`config.mk`:
```
export PLATFORM = asap7
export DESIGN_NAME = inst_fetch_unit
export DESIGN_NICKNAME = d
export VERILOG_FILES = /design/src/rtl/inst_fetch_unit.sv
export SDC_FILE = /design/constraint.sdc
export NUM_CORES = 1
export LEC_CHECK = 0
export ABC_CLOCK_PERIOD_IN_PS = 950
export BUFFER_PORTS_ARGS = -buffer_cell BUFx2_ASAP7_75t_R
export CORE_UTILIZATION = 40
export CORNER = BC
export CTS_CLUSTER_SIZE = 20
export DETAILED_ROUTE_END_ITERATION = 10
export SLEW_MARGIN = 0
export SYNTH_ARGS = -nofsm -noshare
export SYNTH_HDL_FRONTEND = slang
export SYNTH_SLANG_ARGS = --single-unit
```
`constraint.sdc`:
```
# times in ps, capacitances in fF
create_clock -name clk -period 950 [get_ports clk]
set_input_delay 47.5 -clock clk [delete_from_list [all_inputs] [get_ports clk]]
set_output_delay 47.5 -clock clk [all_outputs]
set_load 1 [all_outputs]
```
`src/rtl/inst_fetch_unit.sv`:
```
// Instruction fetch front end: PC register, combinational imem read, circular fetch queue to decode.
// Optional misaligned-redirect fault state enabled by `define FETCH_ALIGN_CHECK_EN.
module inst_fetch_unit #(
  parameter int DATA_WIDTH  = 32,
  parameter int ADDR_WIDTH  = 32,
  parameter int RESET_PC    = 0,
  parameter int QUEUE_DEPTH = 2
) (
  input  logic                  clk,
  input  logic                  rst,
  input  logic                  fetch_en,
  input  logic                  redirect_valid,
  input  logic [ADDR_WIDTH-1:0] redirect_pc,
  output logic [ADDR_WIDTH-1:0] inst_addr,
  input  logic [DATA_WIDTH-1:0] inst_rdata,
  output logic                  out_valid,
  input  logic                  out_ready,
  output logic [DATA_WIDTH-1:0] out_inst,
  output logic [ADDR_WIDTH-1:0] out_pc,
  output logic                  fetch_fault
);
  localparam int PW = (QUEUE_DEPTH > 1) ? $clog2(QUEUE_DEPTH) : 1;
  localparam int CW = PW + 1;

`ifdef FETCH_ALIGN_CHECK_EN
  typedef enum logic [1:0] {IDLE, RUN, FAULT} state_t;
  localparam logic [ADDR_WIDTH-1:0] BOOT_PC = ADDR_WIDTH'(RESET_PC);
  localparam state_t BOOT_STATE = (BOOT_PC[1:0] != 2'b00) ? FAULT : IDLE;
`else
  typedef enum logic [1:0] {IDLE, RUN} state_t;
  localparam logic [ADDR_WIDTH-1:0] BOOT_PC = ADDR_WIDTH'(RESET_PC) & ~(ADDR_WIDTH'(3));
  localparam state_t BOOT_STATE = IDLE;
`endif

  state_t                state;
  logic [ADDR_WIDTH-1:0] pc;
  logic [PW-1:0]         rd_ptr, wr_ptr;
  logic [CW-1:0]         count;
  logic [DATA_WIDTH-1:0] inst_q [QUEUE_DEPTH];
  logic [ADDR_WIDTH-1:0] pc_q   [QUEUE_DEPTH];
  logic                  redirect_eff, push, pop;
  logic [ADDR_WIDTH-1:0] redirect_target;

`ifdef FETCH_ALIGN_CHECK_EN
  logic fault_q;
  logic misaligned;
  // Once faulted, redirects are ignored until reset.
  assign redirect_eff    = redirect_valid && (state != FAULT);
  assign redirect_target = redirect_pc;
  assign misaligned      = (redirect_pc[1:0] != 2'b00);
  assign fetch_fault     = fault_q;
`else
  assign redirect_eff    = redirect_valid;
  assign redirect_target = redirect_pc & ~(ADDR_WIDTH'(3));
  assign fetch_fault     = 1'b0;
`endif

  assign inst_addr = {2'b00, pc[ADDR_WIDTH-1:2]};
  assign out_valid = (count != '0);
  assign out_inst  = inst_q[rd_ptr];
  assign out_pc    = pc_q[rd_ptr];
  assign pop       = out_valid && out_ready;
  // A pop in the same cycle frees the slot, so a full queue can still accept.
  assign push      = (state == RUN) && !redirect_eff && ((count < CW'(QUEUE_DEPTH)) || pop);

  always_ff @(posedge clk or posedge rst) begin
    if (rst) begin
      state  <= BOOT_STATE;
      pc     <= BOOT_PC;
      rd_ptr <= '0;
      wr_ptr <= '0;
      count  <= '0;
      for (int i = 0; i < QUEUE_DEPTH; i++) begin
        inst_q[i] <= '0;
        pc_q[i]   <= '0;
      end
`ifdef FETCH_ALIGN_CHECK_EN
      fault_q <= (BOOT_STATE == FAULT);
`endif
    end else begin
      case (state)
        IDLE:    if (fetch_en) state <= RUN;
        RUN:     if (!fetch_en) state <= IDLE;
        default: ;
      endcase

      if (redirect_eff) begin
        // Flush drops any same-cycle pop; decode treats that handshake as void.
        pc     <= redirect_target;
        rd_ptr <= '0;
        wr_ptr <= '0;
        count  <= '0;
`ifdef FETCH_ALIGN_CHECK_EN
        if (misaligned) begin
          state   <= FAULT;
          fault_q <= 1'b1;
        end
`endif
      end else begin
        if (push) begin
          inst_q[wr_ptr] <= inst_rdata;
          pc_q[wr_ptr]   <= pc;
          wr_ptr         <= wr_ptr + PW'(1);
          pc             <= pc + ADDR_WIDTH'(4);
        end
        if (pop) rd_ptr <= rd_ptr + PW'(1);
        case ({push, pop})
          2'b10:   count <= count + CW'(1);
          2'b01:   count <= count - CW'(1);
          default: ;
        endcase
      end
    end
  end

endmodule

```
## Yosys cells after proc, flatten, opt, wreduce, memory -nomap -nowiden

Index checks and enable logic that the tools add are counted.
W data, S select, Z words.

- Output and inout port bits: 98
- Logic and storage cells: 61
- Register bits after elaboration: 166
- Input bits: 69

- Magnitude comparators: 4
- Reductions and logical operators: 14
- Equality and inequality tests: 5
- Bitwise logic cells: 3
- Add/subtract/negate cells: 5
- Multiplexer cells: 21

Operators by type and width:

| cell | count |
|---|---|
| $mux W32 | 9 |
| $bwmux W64 | 2 |
| $add A32 B3 Y32 const B | 1 |
| $demux W32 S1 | 1 |
| $pmux W2 S2 | 2 |
| $reduce_bool A2 Y1 | 4 |
| $mux W2 | 3 |
| $eq A2 B1 Y1 const B | 2 |
| $ge A2 B2 Y1 const B | 2 |
| $logic_and A1 B1 Y1 | 4 |
| $mux W1 | 4 |
| $ne A2 B2 Y1 const B | 2 |
| $not A1 Y2 | 2 |
| $reduce_and A3 Y1 | 1 |
| $reduce_bool A3 Y1 | 1 |
| $add A1 B1 Y1 const B | 2 |
| $add A2 B1 Y2 const B | 1 |
| $eq A2 B2 Y1 const B | 1 |
| $logic_not A2 Y1 | 1 |
| $lt A2 B1 Y1 const B | 1 |
| $lt A2 B2 Y1 const B | 1 |
| $reduce_and A2 Y1 | 1 |
| $sub A2 B1 Y2 const B | 1 |
| $logic_not A1 Y1 | 1 |
| other kinds (2) | 2 |

## Longest topological paths before layout

Gate-level depths: netlist of run 1.

- Depth after elaboration: 7
- Mapped depth: 8

## Worst setup path after synthesis of run 1

OpenSTA, ideal clock, no wires.

- Path kind: register to register
- Start point: register pc[8]
- End point: register pc[21]
- Arrival: 200.7 ps
- Data required time: 935.4 ps
- Setup time: 14.6 ps
- Stages on the path, launching flop included: 7
- Period minus slack after synthesis: 215.4 ps
- Path slack: 734.6 ps
- Buffers on the path: 1
- Cells stage by stage: DFFASRHQNx1 > OR4x1 > OR5x1 > BUFx6f > OR5x1 > XNOR2x1 > AO21x2

- Cells in the longest elaborated chain, start to end: 3

Ends and longest elaborated chain:

| item | RTL line | RTL |
|---|---|---|
| start, declared | 36 | `logic [ADDR_WIDTH-1:0] pc;` |
| start signal, assigned | 89 | `pc <= redirect_target;` |
| start signal, assigned | 104 | `pc <= pc + ADDR_WIDTH'(4);` |
| $add A32 B3 Y32 | 104 |  |
| $mux W32 | 100 | `if (push) begin` |
| $mux W32 | 87 | `if (redirect_eff) begin` |

No other way between the ends. The select of a mux whose other input is x is not followed.
A chain may end at the register's enable or synchronous reset.

## Worst setup path in the final report of run 1

- Start point: register count[1]
- End point: register inst_q[48] (netlist bit)

- Cells in the longest elaborated chain, start to end: 5

Ends and longest elaborated chain:

| item | RTL line | RTL |
|---|---|---|
| start, declared | 38 | `logic [CW-1:0] count;` |
| start signal, assigned | 108 | `2'b10: count <= count + CW'(1);` |
| start signal, assigned | 109 | `2'b01: count <= count - CW'(1);` |
| branches (longest 2 deep; another with $lt A2 B2 Y1) | -- |  |
| $logic_or A1 B1 Y1 * | 64 | `assign push = (state == RUN) && !redirect_eff && ((count < CW'(QUEUE_DEPTH)) \|\| pop);` |
| $logic_and A1 B1 Y1 * | 64 |  |
| $reduce_and A2 Y1 (no source line) * | -- |  |
| end signal, assigned by index | 101 | `inst_q[wr_ptr] <= inst_rdata;` |
| end, declared | 39 | `logic [DATA_WIDTH-1:0] inst_q [QUEUE_DEPTH];` |

Every way passes the cells marked *.

==> results.md, run 1 <==
Run status:
- The flow ran to the end, and the final reports show no timing, DRC or antenna violations.

Critical path:
- STA classifies the critical path startpoint as a flop.
- Broken down by cell family, the worst path's largest delay share belongs to simple AND/OR/NAND/NOR gates.
- The critical path contains buffers and inverters numbering 0 combined.
- Traced cell by cell, the critical path runs through NOR2x1 -> OR2x2 -> OR3x4 -> NAND2x1 -> OA21x2.
- Along the worst path, the maximum fanout reaches 124.
- The delay contributed by the slowest stage of the critical path is 104 ps.
- The critical path is of the flop to flop type.
- The worst setup path is captured at a flop.
- The critical-path cell with the highest stage delay is OR3x4.
- STA puts the critical path data required time at 998 ps.
- Data arrives at the worst endpoint at 413 ps.

Finish:
- The post-route netlist has 41.4% of its cells at a drive strength greater than 1.
- In the final design database the tool counted 1237 nets.
- The final standard cell utilization of the core is 49.2%.
- Compared with the post-synthesis result, the final layout area differs by 21.5%.
- The final antenna diode count is 0.

STA:
- Measured against its own limit, the worst slew margin works out to 13.3%.
- The clock skew is 4.24 ps.
- The number of setup violations in the final report is 0.
- The final critical delay including setup and external delays is 365 ps.
- Setup repair after global routing left no endpoint under its margin.
- The slew at the pin with the worst max-slew slack is 277 ps.
- The final hold violation count is 0.
- Summed over all failing endpoints, the final setup total negative slack is 0 ps.
- The count of pins over their slew limit is 0.
- The final critical-path share of the clock period is 38.4%.
- For this run, the top clock speed supported by timing is 2.74 GHz.

Placed design:
- The wire-length estimate of the detail-placed layout is 1.52 mm.
- At the end of routability-driven placement, the weighted congestion stood at 0.525.
- The count of input and output buffers is 159.

Global route:
- For this run, global-route usage on M4 was measured as 2.51%.
- The wire length of the first global-routing pass is 3.82 mm.
- Global routing finished with a remaining overflow of 0.
- Global routing consumed, over all layers together, 7.79% of the routing resources.
- Global routing consumed, on the M3 layer, 14.7% of the routing resources.
- The global-route M2 utilization is 18.7%.
- The global routing stage identified its most utilized layer as M2.
- Entering global routing, the biggest net connects 125 pins.
- The number of global-route vias before repair is 7556.

Clock tree:
- The clock-pin slew reported for the worst setup and hold paths after clock tree synthesis is 13 ps.
- The longest clock path from root to sink contains 2 buffers.
- The number of sinks on the clock net is 159.
- The clock latency at the later pin of the worst-skew pair is 63 ps.
- The number of buffers created by CTS is 17.
- The hold buffer count at cts is 41.
- The maximum level of the CTS H-tree is 4.
- Post-CTS timing repair inserted 0 buffers for setup.
- The library cell used as clock root buffer is BUFx4.
- TritonCTS built the clock tree.
- The quantity of gates resized following cts is 0.

Detailed routing:
- The routed layout has 8090 vias.
- The average detailed-routed wire length per instance is 1.80 um.
- The aggregate routed wire length is 2.35 mm.
- The number of optimization iterations in the first detailed-route pass is 2.
- The count of unresolved DRC violations after routing is 0.
- In the routed layout, each cell is associated on average with a via count of 6.19.
- The count of nets left with antenna violations once routing finished came out at 0.
- The number of violations reported at the end of detailed-routing iteration 0 is 199.

Synthesis:
- In this run, synthesis produced a sequential element count of 159.
- The number of warnings reported in the yosys synthesis log is 1.
- Synthesis instantiated 31 different standard cells from the library.
- Each instance of the synthesized netlist takes up on average 0.144 sq um.
- Synthesis handed over a netlist of 845 instances.
- The synthesized netlist occupies a cell area of 121 sq um.
- The sequential-to-total area share from yosys stat is 49.7%.

Floorplan:
- The area of the placeable core is 300 sq um.
- The floorplan step set the die width to 19.4 um.
- The count of pins on the block boundary is 167.
- The full die area is 377 sq um.
- The die is 19.4 um tall.
- The starting utilization of the core area is 40.5%.
- The row count is 64.

Hold path:
- The path class of the tightest hold or removal check is input port to async pin.

Pwr:
- The static leakage power is 0.0738 uW.
- The power density over the cells is 5770 mW/mm^2.
- IR analysis of the VDD net gives a maximum drop of 1.34 mV.

Job:
- Across the run, the number of max-cap violations was 0.
-- Yosys cell counts, drive strengths merged --
cell type | n | area [sq um]
INV | 97 | 4.30
OAI21 | 6 | 0.700
AO22 | 2 | 0.262
OAI22 | 1 | 0.146
TIEHI | 1 | 0.0437
AND2 | 25 | 2.19
TIELO | 1 | 0.0437
AND3 | 4 | 0.350
NAND2 | 191 | 16.7
OR3 | 16 | 1.47
AO21 | 27 | 2.42
OR5 | 11 | 1.28
BUF | 62 | 4.75
OA21 | 189 | 19.3
OR2 | 8 | 0.729
NOR2 | 2 | 0.175
AOI21 | 2 | 0.233
AO31 | 1 | 0.233
AOI211 | 1 | 0.175
OR4 | 14 | 1.43
XNOR2 | 24 | 3.97
DFFASRHQN | 159 | 60.3
OA211 | 1 | 0.117
-- per-stage QoR --
stage          instances  power [uW]  hold WS, ps  worst slack [ps]  cell area [sq um]
2_1_floorplan       1007         579         46.9               604                128
3_3_place_gp        1234         632         47.8               620                139
3_5_place_dp        1235         633         47.7               616                140
4_1_cts             1306         857        0.868               616                147
5_1_grt             1307         882        0.706               571                147
6_report            1307         851         3.29               585                147
-- flip-flops by register name (all words and copies together) (netlist names) --
register	cells
count	2
inst_q	64
pc	30
pc_q	60
rd_ptr	1
state	1
wr_ptr	1
-- kinds of logic (layout without fill, tap and decap cells) --
family / Yosys count / count (layout) / share of synthesized area (%)
other cells: 2 / 164 / 0.0721
buf+inv: 159 / 331 / 7.46
flops: 159 / 159 / 49.7
simple gates: 271 / 271 / 20.1
xor+xnor: 24 / 24 / 3.27
compound gates: 230 / 230 / 19.4
-- placed cells by master, fill, tap and decap left out, drive strengths merged --
cell and instances:
OR4 14, NOR2 2, OR5 11, AO22 2
OA211 1, DFFASRHQN 159, TIEHI 159, AOI211 1
AND3 4, TIELO 5, OR3 16, AND2 25
XNOR2 24, NAND2 191, BUF 225, OAI21 6
OAI22 1, INV 106, OR2 8, AOI21 2
AO31 1, OA21 189, AO21 27
-- report_power, final --
group,total (uW),switching (uW),internal [uW]
registers,362,49.2,313
clock network,220,98.3,121
logic,269,110,159
total,851,257,594
-- area by class of cell --
class / instances / area [sq um]
clock buffer: 21 / 3.98
clock inverter: 9 / 0.714
fill: 1631 / 152
inverter: 97 / 4.33
multi-input combinational: 525 / 52.0
sequential: 159 / 60.3
tap: 128 / 3.73
tie: 164 / 7.17
timing repair buffer: 204 / 15.2
-- final timing paths --
path / from / end / slack, ps / cells after the start
max: count[1] / inst_q[48] / 585 / 5
min: rst / inst_q[12] / 3 / 2
max reg2reg: count[1] / inst_q[48] / 585 / 5
min reg2reg: pc_q[7] / pc_q[7] / 48 / 2
max in group asynchronous: rst / inst_q[47] / 765 / 4
min in group clk: redirect_pc[14] / pc[14] / 6 / 3
-- metal layers --
metal	vias to the layer above	wire length, um
M1	3169	-
M2	4434	1000
M3	384	1070
M4	103	186
M5	0	88
M6	0	0
M7	-	0
Power figures use the tool's default switching activity.
==> inputs of run 2 (changes only) <==
Settings changed: ABC_CLOCK_PERIOD_IN_PS 950 to 300.
Clock period 950 ps to 300 ps, I/O delays scaled along.
==> results.md, run 2 (synthesis gave the netlist of run 1 again) <==
Hold path:
- The cell depth of the worst hold path is 5.
- The type of the tightest min-delay check is input port to flop.
- The hold path endpoint is inst_q[3].
- In this run the most critical hold path is launched from inst_rdata[3].

Detailed routing:
- The number of violations reported at the end of detailed-routing iteration 0 was 125 (-37%).
- The count of unresolved DRC violations after routing is 0 (unchanged).
- The average detailed-routed wire length per instance is 1.70 um (-5.3%).
- The number of optimization iterations in the first detailed-route pass was 4 (+2).
- The number of nets still failing antenna checks after routing is 0 (unchanged).
- The aggregate routed wire length was 2.62 mm (+12%).
- The number of vias per cell after detailed routing is 6.07 (-1.9%).
- The via total after detailed routing is 9353 (+16%).

Global route:
- The remaining global-route overflow is 0 (unchanged).
- The largest net degree at the start of global routing was 91 (-27%).
- The number of global-route vias before repair came to 8845 (+17%).
- The wire length of the first global-routing pass is 4.25 mm (+11%).
- The aggregate global-route resource usage is 8.57% (+0.78 points).

STA:
- The peak clock frequency supported by timing was 3.66 GHz (+34%).
- The final hold slack is 3.62 ps (+0.328 ps).
- Setup repair after global routing left no endpoint under its margin.
- The final critical-path share of the clock period is 91.0% (+53 points).
- The worst-case headroom to the max-slew limit is 43.6% (+30 points).
- The final critical delay including setup and external delays is 273 ps (-92.0 ps).
- The aggregate negative setup slack is 0 ps (unchanged).
- The final hold violation count is 0 (unchanged).
- The slew at the pin with the worst max-slew slack is 181 ps (-96.8 ps).
- The count of pins over their slew limit is 0 (unchanged).
- The number of setup violations in the final report is 0 (unchanged).
- The clock skew was 5.25 ps (+1.01 ps).

Critical path:
- The number of cell instances on the worst register-to-register path is 7 (+2).
- The arrival time of the worst setup path is 322 ps (-91 ps).
- The critical path launch point type is a flop.
- The worst path required time is 349 ps (-649 ps).
- The critical path is of the flop to flop type.
- The worst-case register-to-register setup slack is 27 ps (-558 ps).
- The sort of element at the end of the critical path is a flop.
- The maximum fanout encountered on the critical timing path is 35 (-72%).
- The reg-to-reg critical path endpoint is inst_q[21].
- The startpoint identified for the worst register-to-register timing path is count[1].

Clock tree:
- The number of sinks on the clock net is 159 (unchanged).
- CTS placed an instance of BUFx4 at the clock tree root.
- The maximum root-to-sink buffer count is 2 (unchanged).
- The number of buffers created by CTS is 17 (unchanged).
- The clock latency at the later pin of the worst-skew pair came to 65 ps (+2 ps).
- The maximum level of the CTS H-tree is 4 (unchanged).
- The clock-pin slew reported for the worst setup and hold paths after clock tree synthesis is 14 ps (about the same).
- The quantity of gates resized following cts is 0 (unchanged).
- TritonCTS built the clock tree.

Placed design:
- The cell area after placement is 141 sq um (+1.3%).
- The weighted congestion reported at the end of routability-driven placement was 0.518 (-1.2%).
- The half-perimeter wire length after placement is 1.71 mm (+12%).
- The count of input and output buffers came to 159 (unchanged).

Finish:
- The final standard cell utilization of the core came to 55.1% (+5.9 points).
- The top cell types in the final layout, fill and taps aside, are 414 x BUFx2, 191 x NAND2x1, 189 x OA21x2.
- The number of nets in the layout is 1469 (+19%).
- The most common library cell in the layout ignoring fill and taps is BUFx2.
- The area growth from synthesis to final layout is 36.2%.
- Ranked by flip-flop count, first place goes to inst_q.
- The post-route cell area is 165 sq um (+12%).
- The flip-flop count of the largest register after layout is 64 (unchanged).
- The final antenna diode count is 0 (unchanged).
- The number of inserted filler cells in the final layout is 1641 (+0.61%).
- The largest registers in the layout are inst_q (64), pc_q (60), pc (30).
- The fraction of layout instances using a drive strength above 1 is 51.1% (+9.7 points).

Pwr:
- The static leakage power came to 0.0863 uW (+17%).
- The power density over the cells came to 17300 mW/mm^2 (+200%).
- The worst voltage drop across the vdd grid came to 4.46 mV (+230%).

Floorplan:
- The row count is 64 (unchanged).
- The full die area is 377 sq um (unchanged).
- The floorplan die height is 19.4 um (unchanged).
- The die extent in x is 19.4 um (unchanged).
- The area of the placeable core is 300 sq um (unchanged).
- The starting utilization of the core area is 40.5% (unchanged).
- The count of pins on the block boundary came to 167 (unchanged).

Job:
- The max-cap violation count is 0 (unchanged).

Run status:
- The flow ran to the end, and the final reports show no timing, DRC or antenna violations.
==> run 2: cell type report <==
cell class              count  area [sq um]  area share, %
multi-input cells         525          52.0           31.5
inverters                  97          4.33           2.62
flip-flops and latches    159          60.3           36.5
clock buffers              21          4.24           2.57
tie cells                 164          7.17           4.34
clock inverters            11         0.948          0.574
well taps                 128          3.73           2.26
repair buffers            436          32.5           19.7
==> run 2: report_power, final <==
part	internal (uW)	switching, uW
combinational	576	378
sequential	991	158
clock	418	334
total	1990	870
==> run 2: worst max path at each step <==
stage	start	endpoint	slack, ps	cells after the start
after floorplan	pc[8]	pc[21]	85	6
after global placement	count[1]	inst_q[24]	54	6
after detailed placement	count[1]	inst_q[13]	52	6
after CTS	count[1]	inst_q[13]	35	7
after global routing	count[1]	inst_q[23]	22	7
final	count[1]	inst_q[21]	27	7
==> run 2: metrics by stage <==
stage | power [uW] | setup WS, ps | cells
after floorplan | 1830 | 84.6 | 1007
after global placement | 2010 | 53.7 | 1254
after detailed placement | 2010 | 51.5 | 1254
after CTS | 2860 | 35.5 | 1531
after global routing | 2950 | 22.2 | 1541
final | 2860 | 27.1 | 1541
==> run 2: repair_timing <==
| item | 4_1_cts | 5_1_grt |
|---|---|---|
| hold endpoints to repair | 163 | 10 |
| setup buffers | 0 | 0 |
| endpoints found under the setup margin | 0 | 0 |
| hold buffers | 245 | 10 |
==> run 2: critical path: stages (launching register included) <==
cell and delay [ps]:
DFFASRHQNx1 60, NOR2x1 18, OR2x2 22, OR3x4 57, BUFx6f 35, NAND2x1 15
OA21x2 17, BUFx2 12
==> run 2: per-layer routing <==
metal	vias to the layer above	GRT usage, %	wire length (um)
M6	0	0	0
M7	-	0	0
M4	99	2.40	195
M5	0	2.38	75
M3	435	17.1	1270
M2	5183	20.1	1080
M1	3636	-	-
==> inputs of run 3 (changes only) <==
Settings changed: ABC_CLOCK_PERIOD_IN_PS 300 to 250, RECOVER_POWER set to 100.
Clock period 300 ps to 250 ps, I/O delays scaled along.
==> results.md, run 3 (synthesis gave the netlist of run 1 again) <==
Global route:
- The wire length of the first global-routing pass is 4.26 mm (+0.19%).
- The number of global-route vias before repair is 8830 (-0.17%).
- The largest net degree at the start of global routing is 47 (-48%).
- The remaining global-route overflow is 0 (unchanged).
- The aggregate global-route resource usage is 8.62% (+0.052 points).

Clock tree:
- The number of sinks on the clock net is 159 (unchanged).
- The maximum level of the CTS H-tree came to 4 (unchanged).
- The clock tree from TritonCTS is built.
- The number of buffers created by CTS is 17 (unchanged).
- The maximum root-to-sink buffer count is 2 (unchanged).
- The root buffer cell chosen for the clock tree is BUFx4.
- The clock latency at the later pin of the worst-skew pair was 65 ps (about the same).
- The clock-pin slew reported for the worst setup and hold paths after clock tree synthesis is 17 ps (+3 ps).

STA:
- The final critical-path share of the clock period is 100% (+9.2 points).
- The final hold slack is 4.97 ps (+1.35 ps).
- The number of setup violations in the final report is 1 (+1).
- The count of pins over their slew limit is 0 (unchanged).
- The final critical delay including setup and external delays is 251 ps (-22.4 ps).
- The final hold violation count is 0 (unchanged).
- Setup repair after global routing could not meet its margin everywhere.
- The worst-case headroom to the max-slew limit is 36.6% (-7.0 points).
- The clock skew came to 5.65 ps (+0.400 ps).
- The final setup slack of the worst path was -0.502 ps (-27.6 ps).
- The peak clock frequency supported by timing is 3.99 GHz (+8.9%).
- The slew at the pin with the worst max-slew slack is 203 ps (+22.3 ps).

Floorplan:
- The floorplan die height was 19.4 um (unchanged).
- The area of the placeable core is 300 sq um (unchanged).
- The full die area was 377 sq um (unchanged).
- The starting utilization of the core area is 40.5% (unchanged).
- The count of pins on the block boundary is 167 (unchanged).
- The die extent in x is 19.4 um (unchanged).
- The row count came to 64 (unchanged).

Critical path:
- On the critical path, the stage with the largest delay is an instance of DFFASRHQNx1.
- The critical path launch point type is a flop.
- The maximum fanout encountered on the critical timing path was 46 (+31%).
- The category of the most critical setup path is flop to flop.
- The delay contributed by the slowest stage of the critical path is 55 ps (-5 ps).
- STA classifies the critical path endpoint as a flop.
- The arrival time of the worst setup path is 299 ps (-23 ps).
- The worst path required time was 299 ps (-50 ps).
- Traced cell by cell, the critical path runs through OR2x6 -> OR3x4 -> BUFx6f -> NAND2x1 -> OA21x2 -> BUFx2.
- Grouping stages by cell kind, the critical path spends the most delay in simple AND/OR/NAND/NOR gates.
- The sum of buffers and inverters on the critical path was 2 (unchanged).

Placed design:
- The worst-case setup slack after placement is 23.8 ps (-27.7 ps).
- The cell area after placement is 142 sq um (+0.70%).
- The half-perimeter wire length after placement is 1.75 mm (+2.1%).
- The weighted congestion reported at the end of routability-driven placement is 0.523 (+0.81%).
- The count of input and output buffers came to 159 (unchanged).

Detailed routing:
- The count of unresolved DRC violations after routing is 0 (unchanged).
- The aggregate routed wire length came to 2.63 mm (+0.38%).
- The post-route M2 wirelength is 1.08 mm (-0.37%).
- The number of vias per cell after detailed routing is 6.01 (-0.96%).
- The number of optimization iterations in the first detailed-route pass came to 2 (-2).
- The M3 wirelength from detailed routing was 1.27 mm (+0.31%).
- The number of nets still failing antenna checks after routing is 0 (unchanged).
- The number of violations reported at the end of detailed-routing iteration 0 came to 140 (+12%).
- The highest layer used for signal routing is M5.
- The average detailed-routed wire length per instance is 1.68 um (-1.5%).
- The detailed-routed wire length on M4 is 200 um (+2.6%).
- The via total after detailed routing is 9438 (+0.91%).

Finish:
- In the final layout, the registers with the most flip-flops are inst_q (64), pc_q (60), pc (30).
- From synthesis to final layout, the design area changed by 37.8%.
- The number of nets in the layout is 1498 (+2.0%).
- The final standard cell utilization of the core came to 55.8% (+0.65 points).
- The final antenna diode count is 0 (unchanged).
- The register with the most flip-flops in the final layout is inst_q.
- The fraction of layout instances using a drive strength above 1 is 51.7% (+0.64 points).
- The post-route cell area is 167 sq um (+1.2%).
- The library cell used most frequently in the layout, excluding fill and tap cells, is BUFx2.
- The library cells used most frequently in the layout, excluding fill and tap cells, are 445 x BUFx2, 190 x NAND2x1, 189 x OA21x2.
- The flip-flop count of the largest register after layout was 64 (unchanged).

Pwr:
- The sum of internal, switching and leakage power is 3410 uW (+19%).
- The static leakage power is 0.0880 uW (+1.9%).
- The worst voltage drop across the vdd grid is 5.42 mV (+21%).
- The power density over the cells is 20400 mW/mm^2 (+18%).

Hold path:
- The type of the tightest min-delay check is input port to flop.

Job:
- The max-cap violation count is 0 (unchanged).

Run status:
- The run finished, with violations left.
- The checks that failed: setup timing.
run 3: cell count changes in the layout (fill, tap and decap cells not counted), sizes merged:
cell / change
BUF: +29
run 3: cell type report:
cell class                      instances  area, sq um
Timing Repair Buffer                  465         34.6
Sequential cell                       159         60.3
Multi-Input combinational cell        525         52.1
Clock inverter                         11        0.977
Tie cell                              164         7.17
Inverter                               97         4.24
Tap cell                              128         3.73
Fill cell                            1626          132
Clock buffer                           21         4.02
run 3: stage by stage:
stage / TNS (ps) / cells
after global placement: 0 / 1264
after detailed placement: 0 / 1264
after CTS: 0 / 1556
after floorplan: 0 / 1007
final: -0.502 / 1570
after global routing: -0.521 / 1570
run 3: final timing paths:
kind / startpoint / end / slack [ps] / depth (start not counted)
max: state[0] / inst_q[18] / -0.5 / 6
min: redirect_pc[31] / pc[31] / 5 / 6
max reg2reg: state[0] / inst_q[18] / -0.5 / 6
min reg2reg: inst_q[11] / inst_q[11] / 48 / 2
max in group asynchronous: rst / pc[19] / 91 / 6
min in group asynchronous: rst / inst_q[1] / 39 / 5
run 3: per-layer routing:
layer  global-route usage, %  vias to the layer above
M1                         -                     3694
M2                      20.3                     5192
M3                      17.1                      458
M4                      2.36                       94
M5                      2.40                        0
M6                         0                        0
M7                         0                        -
run 3: repair_timing:
| action | in CTS | in global routing |
|---|---|---|
| setup endpoints to repair | 0 | 31 |
| resized for setup | 0 | 2 |
| setup buffers | 0 | 3 |
| hold endpoints to repair | 143 | 9 |
| hold buffers | 260 | 11 |
run 3: worst min-delay path, cell delays in order:
cell and delay [ps]:
BUFx2 10, BUFx2 12, BUFx2 12, AND2x2 12
BUFx2 12, AO31x2 9
run 3: power breakdown:
part           internal (uW)  switching, uW
Clock                    472            398
Combinational            703            461
Sequential              1190            185
